--- src/rtl/pipe_stage_reg_pkg.sv ---
// Shared definitions for the generic pipeline stage register: per-stage default widths,
// control-bit field positions and the main-register source select.
package pipe_stage_reg_pkg;

    localparam int PIPE_IFID_DATA_W  = 64;
    localparam int PIPE_IFID_CTRL_W  = 8;
    localparam int PIPE_IDEX_DATA_W  = 128;
    localparam int PIPE_IDEX_CTRL_W  = 24;
    localparam int PIPE_EXMEM_DATA_W = 96;
    localparam int PIPE_EXMEM_CTRL_W = 16;
    localparam int PIPE_MEMWB_DATA_W = 64;
    localparam int PIPE_MEMWB_CTRL_W = 8;

    // Control-bit positions used when packing the ctrl bus of a stage
    localparam int CTRL_REGWRITE = 0;
    localparam int CTRL_MEMTOREG = 1;
    localparam int CTRL_MEMWRITE = 2;
    localparam int CTRL_MFHI     = 3;
    localparam int CTRL_MFLO     = 4;
    localparam int CTRL_EXC_OVF  = 5;
    localparam int CTRL_EXC_SYS  = 6;
    localparam int CTRL_EXC_BRK  = 7;

    typedef enum logic [1:0] {
        SRC_NONE  = 2'd0,
        SRC_INPUT = 2'd1,
        SRC_SKID  = 2'd2
    } main_src_e;

    // The main register may take a new value when it is empty or being drained
    function automatic logic main_can_load(input logic vld, input logic out_rdy);
        return ~vld | out_rdy;
    endfunction

endpackage

--- src/rtl/pipe_stage_reg_slot.sv ---
// One storage slot (valid + payload + control) with clear and load; ctrl is zeroed
// whenever the slot is loaded empty so a bubble never carries live control bits.
module pipe_stage_reg_slot #(
    parameter int DATA_W = 64,
    parameter int CTRL_W = 24
) (
    input  logic              i_clock,
    input  logic              i_clear,
    input  logic              i_load,
    input  logic              i_vld,
    input  logic [DATA_W-1:0] i_data,
    input  logic [CTRL_W-1:0] i_ctrl,
    output logic              o_vld,
    output logic [DATA_W-1:0] o_data,
    output logic [CTRL_W-1:0] o_ctrl
);

    logic              r_vld;
    logic [DATA_W-1:0] r_data;
    logic [CTRL_W-1:0] r_ctrl;

    always_ff @(negedge i_clock) begin
        if (i_clear) begin
            r_vld  <= 1'b0;
            r_data <= '0;
            r_ctrl <= '0;
        end else if (i_load) begin
            r_vld  <= i_vld;
            r_ctrl <= i_vld ? i_ctrl : '0;
            if (i_vld)
                r_data <= i_data;
        end
    end

    assign o_vld  = r_vld;
    assign o_data = r_data;
    assign o_ctrl = r_ctrl;

endmodule

--- src/rtl/pipe_stage_reg.sv ---
// Handshaked pipeline stage register with flush and bubble-safe control bits.
// Define PIPE_REG_SKID_EN for a second (skid) entry and a registered o_in_ready.
module pipe_stage_reg
    import pipe_stage_reg_pkg::*;
#(
    parameter int DATA_W = 64,
    parameter int CTRL_W = 24
) (
    input  logic              i_clock,
    input  logic              i_reset,
    input  logic              i_flush,
    input  logic              i_in_valid,
    output logic              o_in_ready,
    input  logic [DATA_W-1:0] i_in_data,
    input  logic [CTRL_W-1:0] i_in_ctrl,
    output logic              o_out_valid,
    input  logic              i_out_ready,
    output logic [DATA_W-1:0] o_out_data,
    output logic [CTRL_W-1:0] o_out_ctrl
);

    logic              w_clear;
    logic              w_accept;
    logic              w_main_load;
    main_src_e         w_main_src;
    logic              w_main_vld;
    logic [DATA_W-1:0] w_main_data;
    logic [CTRL_W-1:0] w_main_ctrl;
    logic              w_main_d_vld;
    logic [DATA_W-1:0] w_main_d_data;
    logic [CTRL_W-1:0] w_main_d_ctrl;

    assign w_clear     = i_reset | i_flush;
    assign w_accept    = i_in_valid & o_in_ready;
    assign w_main_load = main_can_load(w_main_vld, i_out_ready);

`ifdef PIPE_REG_SKID_EN
    logic              w_skid_vld;
    logic [DATA_W-1:0] w_skid_data;
    logic [CTRL_W-1:0] w_skid_ctrl;
    logic              w_skid_load;

    // in_ready depends only on skid state, so out_ready never reaches it combinationally
    assign o_in_ready  = ~w_skid_vld;
    // Full skid empties into main when main loads; empty skid catches an entry main cannot take
    assign w_skid_load = w_skid_vld ? w_main_load : (w_accept & ~w_main_load);

    always_comb begin
        w_main_src = SRC_NONE;
        if (w_skid_vld)
            w_main_src = SRC_SKID;
        else if (w_accept)
            w_main_src = SRC_INPUT;
    end

    pipe_stage_reg_slot #(.DATA_W(DATA_W), .CTRL_W(CTRL_W)) u_skid (
        .i_clock (i_clock),
        .i_clear (w_clear),
        .i_load  (w_skid_load),
        .i_vld   (~w_skid_vld),
        .i_data  (i_in_data),
        .i_ctrl  (i_in_ctrl),
        .o_vld   (w_skid_vld),
        .o_data  (w_skid_data),
        .o_ctrl  (w_skid_ctrl)
    );
`else
    assign o_in_ready = i_out_ready | ~w_main_vld;

    always_comb begin
        w_main_src = SRC_NONE;
        if (w_accept)
            w_main_src = SRC_INPUT;
    end
`endif

    always_comb begin
        w_main_d_vld  = 1'b0;
        w_main_d_data = i_in_data;
        w_main_d_ctrl = '0;
        case (w_main_src)
            SRC_INPUT: begin
                w_main_d_vld  = 1'b1;
                w_main_d_data = i_in_data;
                w_main_d_ctrl = i_in_ctrl;
            end
`ifdef PIPE_REG_SKID_EN
            SRC_SKID: begin
                w_main_d_vld  = 1'b1;
                w_main_d_data = w_skid_data;
                w_main_d_ctrl = w_skid_ctrl;
            end
`endif
            default: ;
        endcase
    end

    pipe_stage_reg_slot #(.DATA_W(DATA_W), .CTRL_W(CTRL_W)) u_main (
        .i_clock (i_clock),
        .i_clear (w_clear),
        .i_load  (w_main_load),
        .i_vld   (w_main_d_vld),
        .i_data  (w_main_d_data),
        .i_ctrl  (w_main_d_ctrl),
        .o_vld   (w_main_vld),
        .o_data  (w_main_data),
        .o_ctrl  (w_main_ctrl)
    );

    assign o_out_valid = w_main_vld;
    assign o_out_data  = w_main_data;
    assign o_out_ctrl  = w_main_ctrl;

endmodule

--- config.mk ---
export PLATFORM = asap7
export DESIGN_NAME = pipe_stage_reg
export DESIGN_NICKNAME = d
export VERILOG_FILES = /design/src/rtl/pipe_stage_reg_pkg.sv /design/src/rtl/pipe_stage_reg_slot.sv /design/src/rtl/pipe_stage_reg.sv
export SDC_FILE = /design/constraint.sdc
export NUM_CORES = 1
export LEC_CHECK = 0
export ABC_AREA = 0
export BUFFER_PORTS_ARGS = -buffer_cell BUFx2_ASAP7_75t_R
export CORE_UTILIZATION = 35
export CORNER = TC
export DETAILED_ROUTE_END_ITERATION = 10
export GPL_ROUTABILITY_DRIVEN = 1
export PLACE_DENSITY = 0.58
export SLEW_MARGIN = 20
export SYNTH_ARGS = -nofsm -noshare
export SYNTH_HDL_FRONTEND = slang
export SYNTH_HIERARCHICAL = 1
export SYNTH_MINIMUM_KEEP_SIZE = 0
export SYNTH_SLANG_ARGS = --single-unit
--- constraint.sdc ---
# times in ps, capacitances in fF
create_clock -name i_clock -period 330 [get_ports i_clock]
set_input_delay 49.5 -clock i_clock [delete_from_list [all_inputs] [get_ports i_clock]]
set_output_delay 49.5 -clock i_clock [all_outputs]
set_load 1 [all_outputs]
Yosys cells after proc, flatten, opt, wreduce, memory -nomap -nowiden
Index checks and enable logic that the tools add are counted.
Operators by class
  muxes and demuxes: 4
  equality and inequality tests: 1
  reduce and logical (&&, ||, !) cells: 1
  bitwise operators: 4
Operators by type and width (count)
  24-bit two-way mux: 2
  1-bit two-way mux: 2
  1-bit OR: 2
  2-bit AND reduction: 1
  1-bit AND: 1
  1-bit equality test (second input constant): 1
  1-bit inverter: 1
Storage, ports and cells
  output and inout bits: 90
  word-level logic and storage cells: 13
  bits in registers: 89

Longest topological paths before layout
Gate-level depths: netlist (run 1).
  word-level depth: 7
  mapped depth: 9

By module
The synthesis (run 1) kept the hierarchy.
By module, submodules not included
  pipe_stage_reg_slot: area each 61.440 um^2, seq. area each 25.952 um^2, cells each 492, instances 1
  pipe_stage_reg: area each 3.791 um^2, seq. area each 0.000 um^2, cells each 34, instances 1

==> impl_metrics.tcl, run 1 <==
set metrics [dict create \
    outcome "finished with violations" \
    violations "negative setup slack" \
    grt_max_degree 45 \
    final_common_cell "BUFx3" \
    antenna_cells 0 \
    synth_cell_type_count 16 \
    maxSlewViolCount 0 \
    p_leak_uw 0.104 \
    timing.final.ws_setup_ps -88.1 \
    io_buffer_count 182 \
    synth_top_area_share_pct 39.8 \
    ant_nets 0 \
    cp.required_ps 281 \
    drive_gt1_share_pct 56.1 \
    die_width_um 15.7 \
    utilization_pct 50.5 \
    fin_tns_setup_ps -4556 \
    drv_cap 0 \
    synth_seq_area_share_pct 39.8 \
    cts_sinks 89 \
    grt_pass1_vias 5476 \
    hold_viol 0 \
    ir_drop_uv 2270 \
    drtIter0Drc 97 \
    critPathCaptureType "output port" \
    hold_ws_ps 74.8 \
    cts_tree "done" \
    viasPerCell 5.98 \
    cts-root-buf "BUFx4" \
    row_count 50 \
    gp_congestion 0.559 \
    die_area_um2 245 \
    syn_avg_cell_area_um2 0.124 \
    num_vias 5423 \
    final_cell_mix "196 x BUFx3, 94 x BUFx2, 90 x OA21x2" \
    htreeDepth 3 \
    critical_path.startpoint_type "flop" \
    finalWirelength_mm 1.55 \
    critPathMaxFanout 2 \
    place_area_um2 81.8 \
    nets 895 \
    firstDrtPassIters 2 \
    die_h_um 15.7 \
    synth_cells 526 \
    post-dp-hpwl_mm 1.16 \
    track_usage_pct 7.62 \
    dp_slack_ps -45.1 \
    coreArea_um2 184 \
    start_util_pct 35.5 \
    yosys_warnings 33 \
    hold_class "flop to flop" \
    ys_ff_latch 89 \
    rsz0062_at_grt "true" \
    yosys.area.top_type "DFFLQNx1" \
    ios 183 \
    syn_area_um2 65.2 \
    synth_fp_nets 619 \
    grt_first_pass_wirelength_mm 2.46 \
    cp.arrival_ps 369 \
    worst_path_max_delay_cell "DFFLQNx1" \
    critical_path_class "flop to output port" \
    fin_area_um2 92.8 \
    crit_path_max_incr_delay_ps 67 \
    cts_buffer_depth 2 \
    drc_errors 0 \
    cts.hold.buffers_added 0 \
    wl_per_cell_um 1.71 \
    path_cells "INVx2 > INVx3 > OR2x6 > BUFx6f" \
    finalSetupViolCount 140 \
    grt_remaining_overflow 0 \
    fin_worst_skew_ps 3.02 \
    worstMarginPinSlew_ps 68.3 \
    p_per_area_mw_per_mm2 7260 \
    clkLatencyLatePin_ps 68 \
    clk_pin_slew_ps 25 \
    synth.area.top_cells "DFFLQNx1 40%, OA21x2 14%, AND3x1 12%, AOI21x1 11%, INVx1 6.0%" \
    area_growth_pct 42.3 \
    cts-buffers-inserted 9 \
    relSlewSlack_pct 78.7 \
]
==> cell families (layout without fill, tap and decap cells) <==
| family | Yosys count | after routing | synth area share [%] |
|---|---|---|---|
| AOI/OAI and AO/OA | 178 | 178 | 29.8 |
| buffers and inverters | 143 | 424 | 14.8 |
| and+or+nand+nor | 116 | 116 | 15.6 |
| DFF | 89 | 89 | 39.8 |
==> registers in the layout, indices dropped and copies added (netlist names) <==
signal	cells
u_main/o_vld	1
u_main/o_ctrl	24
u_main/o_data	64
==> synth_stat cells <==
| library cell | n |
|---|---|
| OA21x2 | 90 |
| NOR2x1 | 25 |
| BUFx12f | 2 |
| BUFx4f | 11 |
| OA211x2 | 24 |
| BUFx2 | 22 |
| AND3x1 | 88 |
| DFFLQNx1 | 89 |
| INVx1 | 89 |
| INVx2 | 1 |
| AND2x2 | 1 |
| INVx3 | 1 |
| OR2x2 | 2 |
| BUFx6f | 13 |
| BUFx3 | 4 |
| AOI21x1 | 64 |
==> layer usage <==
layer | track usage (%) | wire, µm | vias to the layer above | share of wire [%]
M4 | 2.45 | 110 | 117 | 7.1
M5 | 4.02 | 117 | 0 | 7.5
M7 | 0 | 0 | - | 0
M6 | 0 | 0 | 0 | 0
M3 | 15.0 | 731 | 266 | 47
M2 | 15.9 | 593 | 2760 | 38
M1 | - | - | 2280 | -
==> area by class of cell <==
type	instances	area [µm²]
clock inverters	3	0.248
multi-input cells	294	29.7
repair buffers	317	28.3
flip-flops and latches	89	26.0
clock buffers	13	1.62
inverters	91	4.04
fillers	1002	90.9
well taps	100	2.92
==> critical path, delay by kind of cell, from the launching register on <==
| family | cells | cell delay, ps |
|---|---|---|
| simple gates | 1 | 26 |
| flops | 1 | 67 |
| buf+inv | 3 | 42 |
==> metrics by stage <==
step	std cells	total power, µW
3_5_place_dp	803	462
5_1_grt	907	693
4_1_cts	891	675
3_3_place_gp	803	461
6_report	907	674
2_1_floorplan	526	428
==> timing repair <==
action | 4_1_cts | 5_1_grt
setup buffers | 73 | 15
gates cloned | 0 | 1
pin swaps | 1 | 1
resized for setup | 94 | 2
endpoints found under the setup margin | 90 | 145
==> where the power goes <==
| group | switching [µW] | total [µW] | internal [µW] | leakage, µW |
|---|---|---|---|---|
| clock | 113 | 208 | 95.1 | 0.00234 |
| sequential | 5.27 | 332 | 326 | 0.0197 |
| combinational | 56.1 | 134 | 77.8 | 0.0822 |
| total | 175 | 674 | 499 | 0.104 |
==> worst paths after layout <==
path	cells after the start	slack (ps)	endpoint	from
max	4	-88	o_in_ready	u_main/o_vld
min	2	75	u_main/o_data[21]	u_main/o_data[21]
max reg2reg	8	56	u_main/o_data[46]	u_main/o_vld
min reg2reg	2	75	u_main/o_data[21]	u_main/o_data[21]
No activity file was read; power rests on OpenSTA's default activity.
==> inputs of run 2 (changes only) <==
--- a/config.mk
+++ b/config.mk
@@ -11,7 +11,9 @@
 export CORNER = TC
 export DETAILED_ROUTE_END_ITERATION = 10
 export GPL_ROUTABILITY_DRIVEN = 1
+export MAX_ROUTING_LAYER = M5
 export PLACE_DENSITY = 0.58
+export SETUP_SLACK_MARGIN = 30.0
 export SLEW_MARGIN = 20
 export SYNTH_ARGS = -nofsm -noshare
 export SYNTH_HDL_FRONTEND = slang
==> run 2 against run 1 <==
Compared with the run above:
- the run still ends with negative setup slack unresolved
- global-route usage rose by 2.4 points
- power decreased by 0.56%
- register-to-register slack got worse by 23 ps
- utilization increased by 4.2 points
- sequential cell count unchanged
- largest power group unchanged
- worst hold slack better by 0.091 ps
- critical path type unchanged
==> impl_metrics.tcl, run 2 (same netlist as run 1, synthesis figures left out) <==
set metrics [dict create \
    finalSetupViolCount 177 \
    num_vias 5688 \
    hold_viol 0 \
    hold_depth 2 \
    nets 916 \
    grt_max_degree 46 \
    area_growth_pct 54.0 \
    rr_startpoint "u_main/o_vld" \
    grt_pass1_vias 5449 \
    crit_path_max_incr_delay_ps 67 \
    final_cell_mix "184 x BUFx3, 92 x BUFx2, 90 x OA21x2" \
    start_util_pct 35.5 \
    wl_m3_um 814 \
    die_h_um 15.7 \
    m4_usage_pct 2.21 \
    track_usage_pct 10.1 \
    place_area_um2 79.7 \
    cp.required_ps 281 \
    cp.arrival_ps 369 \
    outcome "finished with violations" \
    hold_ws_ps 74.9 \
    htreeDepth 3 \
    firstDrtPassIters 4 \
    post-dp-hpwl_mm 1.08 \
    crit_family "flip-flops" \
    drc_errors 0 \
    cts_buffer_depth 2 \
    fin_tns_setup_ps -5517 \
    row_count 50 \
    cts_tree "done" \
    fin_worst_skew_ps 4.39 \
    viasPerCell 6.14 \
    violations "negative setup slack" \
    finalWirelength_mm 1.74 \
    cts-buffers-inserted 9 \
    dp_slack_ps -54.5 \
    drive_gt1_share_pct 57.6 \
    path_cells "INVx2 > INVx3 > OR2x6 > BUFx6f" \
    relSlewSlack_pct 75.3 \
    timing.final.ws_setup_ps -88.3 \
    clk_pin_slew_ps 25 \
    reg2reg_slack_ps 33 \
    wl_m2_um 681 \
    drtIter0Drc 124 \
    final_common_cell "BUFx3" \
    critPathCaptureType "output port" \
    ir_drop_uv 2140 \
    critical_path_class "flop to output port" \
    worstMarginPinSlew_ps 78.9 \
    gp_congestion 0.565 \
    antenna_cells 0 \
    rsz0062_at_grt "true" \
    reg2reg_depth 9 \
    gr-usage-m3_pct 15.1 \
    path_buf_inv 3 \
    die_width_um 15.7 \
    io_buffer_count 182 \
    cp.depth 4 \
    top_usage_layer "M2" \
    cts_sinks 89 \
    wl_m4_um 120 \
    min_to "u_main/o_data[57]" \
    hold_class "flop to flop" \
    cts-root-buf "BUFx4" \
    fin_area_um2 100 \
    p_per_area_mw_per_mm2 6670 \
    drv_cap 0 \
    ant_nets 0 \
    total_power_uw 670 \
    die_area_um2 245 \
    maxSlewViolCount 0 \
    clkLatencyLatePin_ps 69 \
    r2r_end "u_main/o_data[42]" \
    ios 183 \
    hp-start "u_main/o_data[57]" \
    largest_reg_flops 64 \
    critical_path.startpoint_type "flop" \
    wl_per_cell_um 1.87 \
    m2_usage_pct 16.4 \
    grt_first_pass_wirelength_mm 2.48 \
    critPathMaxFanout 2 \
    grt_remaining_overflow 0 \
    worst_path_max_delay_cell "DFFLQNx1" \
    coreArea_um2 184 \
    p_leak_uw 0.127 \
]
## run 2: cell types whose count changed in the layout (fill, tap and decap cells not counted), sizes merged
cell | previous run | this run
INV | 94 | 93
BUF | 330 | 350
## run 2: layout make-up
| cell class | instances | area (µm²) |
|---|---|---|
| clock buffers | 12 | 1.40 |
| clock inverters | 2 | 0.146 |
| fillers | 922 | 83.3 |
| inverters | 91 | 4.04 |
| multi-input cells | 294 | 29.9 |
| flip-flops and latches | 89 | 26.0 |
| well taps | 100 | 2.92 |
| repair buffers | 338 | 36.1 |
## run 2: metal layers
metal / up-vias / part of all wire [%]
M5: 0 / 6.8
M3: 332 / 47
M4: 122 / 6.9
M7: - / 0
M2: 2914 / 39
M1: 2320 / -
M6: 0 / 0
## run 2: worst max-delay path by stage
stage | start | to
after floorplan | i_out_ready | u_main/o_data[60]
after global placement | i_out_ready | u_main/o_vld
after detailed placement | i_out_ready | u_main/o_vld
after CTS | u_main/o_vld | o_in_ready
after global routing | u_main/o_vld | o_in_ready
final | u_main/o_vld | o_in_ready
## run 2: per-stage QoR
step	cells	utilization, %
floorplan	526	-
finish	926	54.7
CTS	878	49.5
global route	926	54.7
detailed placement	784	43.4
global placement	784	43.4
## run 2: timing repair
item                                    in CTS  in global routing
setup buffers                               77                 26
pin swaps                                    1                 23
gates resized for setup                    112                 89
gates cloned                                 3                 22
hold buffers                                 0                  0
endpoints found under the setup margin     179                179
## run 2: worst register-to-register path: stages, from the launching register on
cell      delay [ps]
DFFLQNx1          67
INVx2             16
INVx3              9
BUFx3             17
BUFx3             35
OA21x2            39
BUFx6f            27
BUFx6f            31
AND3x1            21
OA21x2            23
## run 2: power by group
group / internal, µW / switching [µW]
logic: 89.9 / 60.3
registers: 326 / 5.26
clock network: 80.1 / 108
total: 496 / 174
==> inputs of run 3 (changes only) <==
--- a/config.mk
+++ b/config.mk
@@ -7,8 +7,10 @@
 export LEC_CHECK = 0
 export ABC_AREA = 0
 export BUFFER_PORTS_ARGS = -buffer_cell BUFx2_ASAP7_75t_R
+export CORE_ASPECT_RATIO = 0.75
 export CORE_UTILIZATION = 35
 export CORNER = TC
+export CTS_BUF_LIST = BUFx8_ASAP7_75t_R
 export DETAILED_ROUTE_END_ITERATION = 10
 export GPL_ROUTABILITY_DRIVEN = 1
 export MAX_ROUTING_LAYER = M5
==> run 3 against run 2 <==
Compared with the run above:
- the run still ends with negative setup slack unresolved
- clock power grew 23%
- critical path depth up 1
- sequential cell count did not move
- power grew 6.9%
- count of clock-buffer cells in the layout decreased by 3
- largest cell class unchanged
- non-clock buffer count is 11 higher
- die area is 0.23% higher
- first-iteration DRC count is 27% lower
- clock skew decreased by 1.6 ps
==> impl_metrics.tcl, run 3 (same netlist as run 1, synthesis figures left out) <==
set metrics [dict create \
    largest_reg_flops 64 \
    wl_per_cell_um 1.81 \
    critPathMaxFanout 2 \
    path_cells "INVx2 > INVx3 > OR2x2 > BUFx6f > BUFx6f" \
    hp-start "u_main/o_data[9]" \
    outcome "finished with violations" \
    seqPwrFrac_pct 46.4 \
    ios 183 \
    gp_congestion 0.575 \
    wl_m3_um 762 \
    cts-root-buf "BUFx8" \
    firstDrtPassIters 3 \
    post-dp-hpwl_mm 1.12 \
    highest_layer "M5" \
    clk_pin_slew_ps 19 \
    drc_errors 0 \
    htreeDepth 3 \
    grt_first_pass_wirelength_mm 2.65 \
    p_per_area_mw_per_mm2 7120 \
    critical_path_class "flop to output port" \
    relSlewSlack_pct 81.8 \
    total_power_uw 716 \
    drive_gt1_share_pct 57.8 \
    swShare_pct 27.0 \
    drv_cap 0 \
    nets 927 \
    cts_sinks 89 \
    wl_m2_um 703 \
    crit_path_frequent_cell "BUFx6f" \
    ant_nets 0 \
    rsz0062_at_grt "true" \
    fin_worst_skew_ps 2.74 \
    area_growth_pct 54.2 \
    grt_pass1_vias 5520 \
    viasPerCell 6.23 \
    die_area_um2 246 \
    finalWirelength_mm 1.68 \
    worstMarginPinSlew_ps 58.2 \
    reg2reg_depth 8 \
    drtIter0Drc 90 \
    p_switching_uw 193 \
    p_int_uw 523 \
    start_util_pct 35.8 \
    p_comb_share_pct 21.2 \
    row_count 43 \
    pwr-share-clk_pct 32.4 \
    hold_class "flop to flop" \
    hold_viol 0 \
    rr_startpoint "u_main/o_vld" \
    p_leak_uw 0.125 \
    io_buffer_count 182 \
    finalSetupViolCount 155 \
    crit_path_max_incr_delay_ps 64 \
    utilization_pct 55.2 \
    track_usage_pct 10.6 \
    cts_buffer_depth 2 \
    grt_remaining_overflow 0 \
    crit_end "o_in_ready" \
    cp.required_ps 281 \
    wl_m4_um 121 \
    critical_path.startpoint_type "flop" \
    coreArea_um2 182 \
    worst_path_max_delay_cell "DFFLQNx1" \
    violations "negative setup slack" \
    grt_max_degree 27 \
    num_vias 5761 \
    cts_tree "done" \
    final_cell_mix "199 x BUFx3, 91 x BUFx2, 90 x OA21x2" \
    clkLatencyLatePin_ps 59 \
    final_common_cell "BUFx3" \
    antenna_cells 0 \
    reg2reg_slack_ps 47 \
    cp.arrival_ps 371 \
    critPathCaptureType "output port" \
    die_h_um 13.8 \
    timing.final.ws_setup_ps -90.6 \
    fin_area_um2 101 \
    ir_drop_uv 3640 \
    place_area_um2 80.9 \
    r2r_end "u_main/o_data[30]" \
    crit_path_start "u_main/o_vld" \
    die_width_um 17.8 \
    cts-buffers-inserted 9 \
    maxSlewViolCount 0 \
]
-- run 3: metal layers --
layer,track usage [%],vias to the layer above
M3,14.9,358
M1,-,2344
M5,3.21,0
M7,-,-
M4,2.58,111
M6,-,0
M2,19.2,2948
-- run 3: worst min path at each step --
| stage | end | slack [ps] | cells after the start |
|---|---|---|---|
| floorplan | u_main/o_ctrl[0] | 70 | 2 |
| global placement | u_main/o_data[11] | 72 | 2 |
| detailed placement | u_main/o_data[9] | 73 | 2 |
| CTS | u_main/o_data[9] | 75 | 2 |
| global route | u_main/o_data[9] | 78 | 2 |
| finish | u_main/o_data[9] | 75 | 2 |
-- run 3: worst max-delay path, delay by kind of cell, from the launching register on --
kind	cells	cell delay [ps]
buffers and inverters	4	58
DFF	1	64
and+or+nand+nor	1	25
-- run 3: timing repair --
item	4_1_cts	5_1_grt
hold buffers	0	0
endpoints found under the setup margin	179	179
gates cloned	15	3
resized for setup	149	27
setup buffers	78	27
pin swaps	1	16
-- run 3: metrics by stage --
stage	std cells	setup slack [ps]	hold slack (ps)	TNS, ps
floorplan	526	-40.3	70.5	-3125
global placement	786	-46.7	72.2	-3826
detailed placement	786	-49.2	72.7	-3978
CTS	895	-92.0	75.4	-3983
global route	925	-97.5	78.3	-4514
finish	925	-90.6	75.2	-3931
-- run 3: cell type report --
cell class | instances | area (µm²)
Fill cell | 951 | 81.8
Timing Repair Buffer | 349 | 36.0
Multi-Input combinational cell | 294 | 29.7
Sequential cell | 89 | 26.0
Inverter | 91 | 4.04
Tap cell | 86 | 2.51
Clock buffer | 9 | 1.57
Clock inverter | 7 | 0.860
-- run 3: power by group through the flow --
stage                     clock network [µW]  logic, µW  registers [µW]
after floorplan                            0       83.4             344
after global placement                     0        114             345
after detailed placement                   0        115             345
after CTS                                236        144             333
after global routing                     245        158             333
final                                    232        152             333
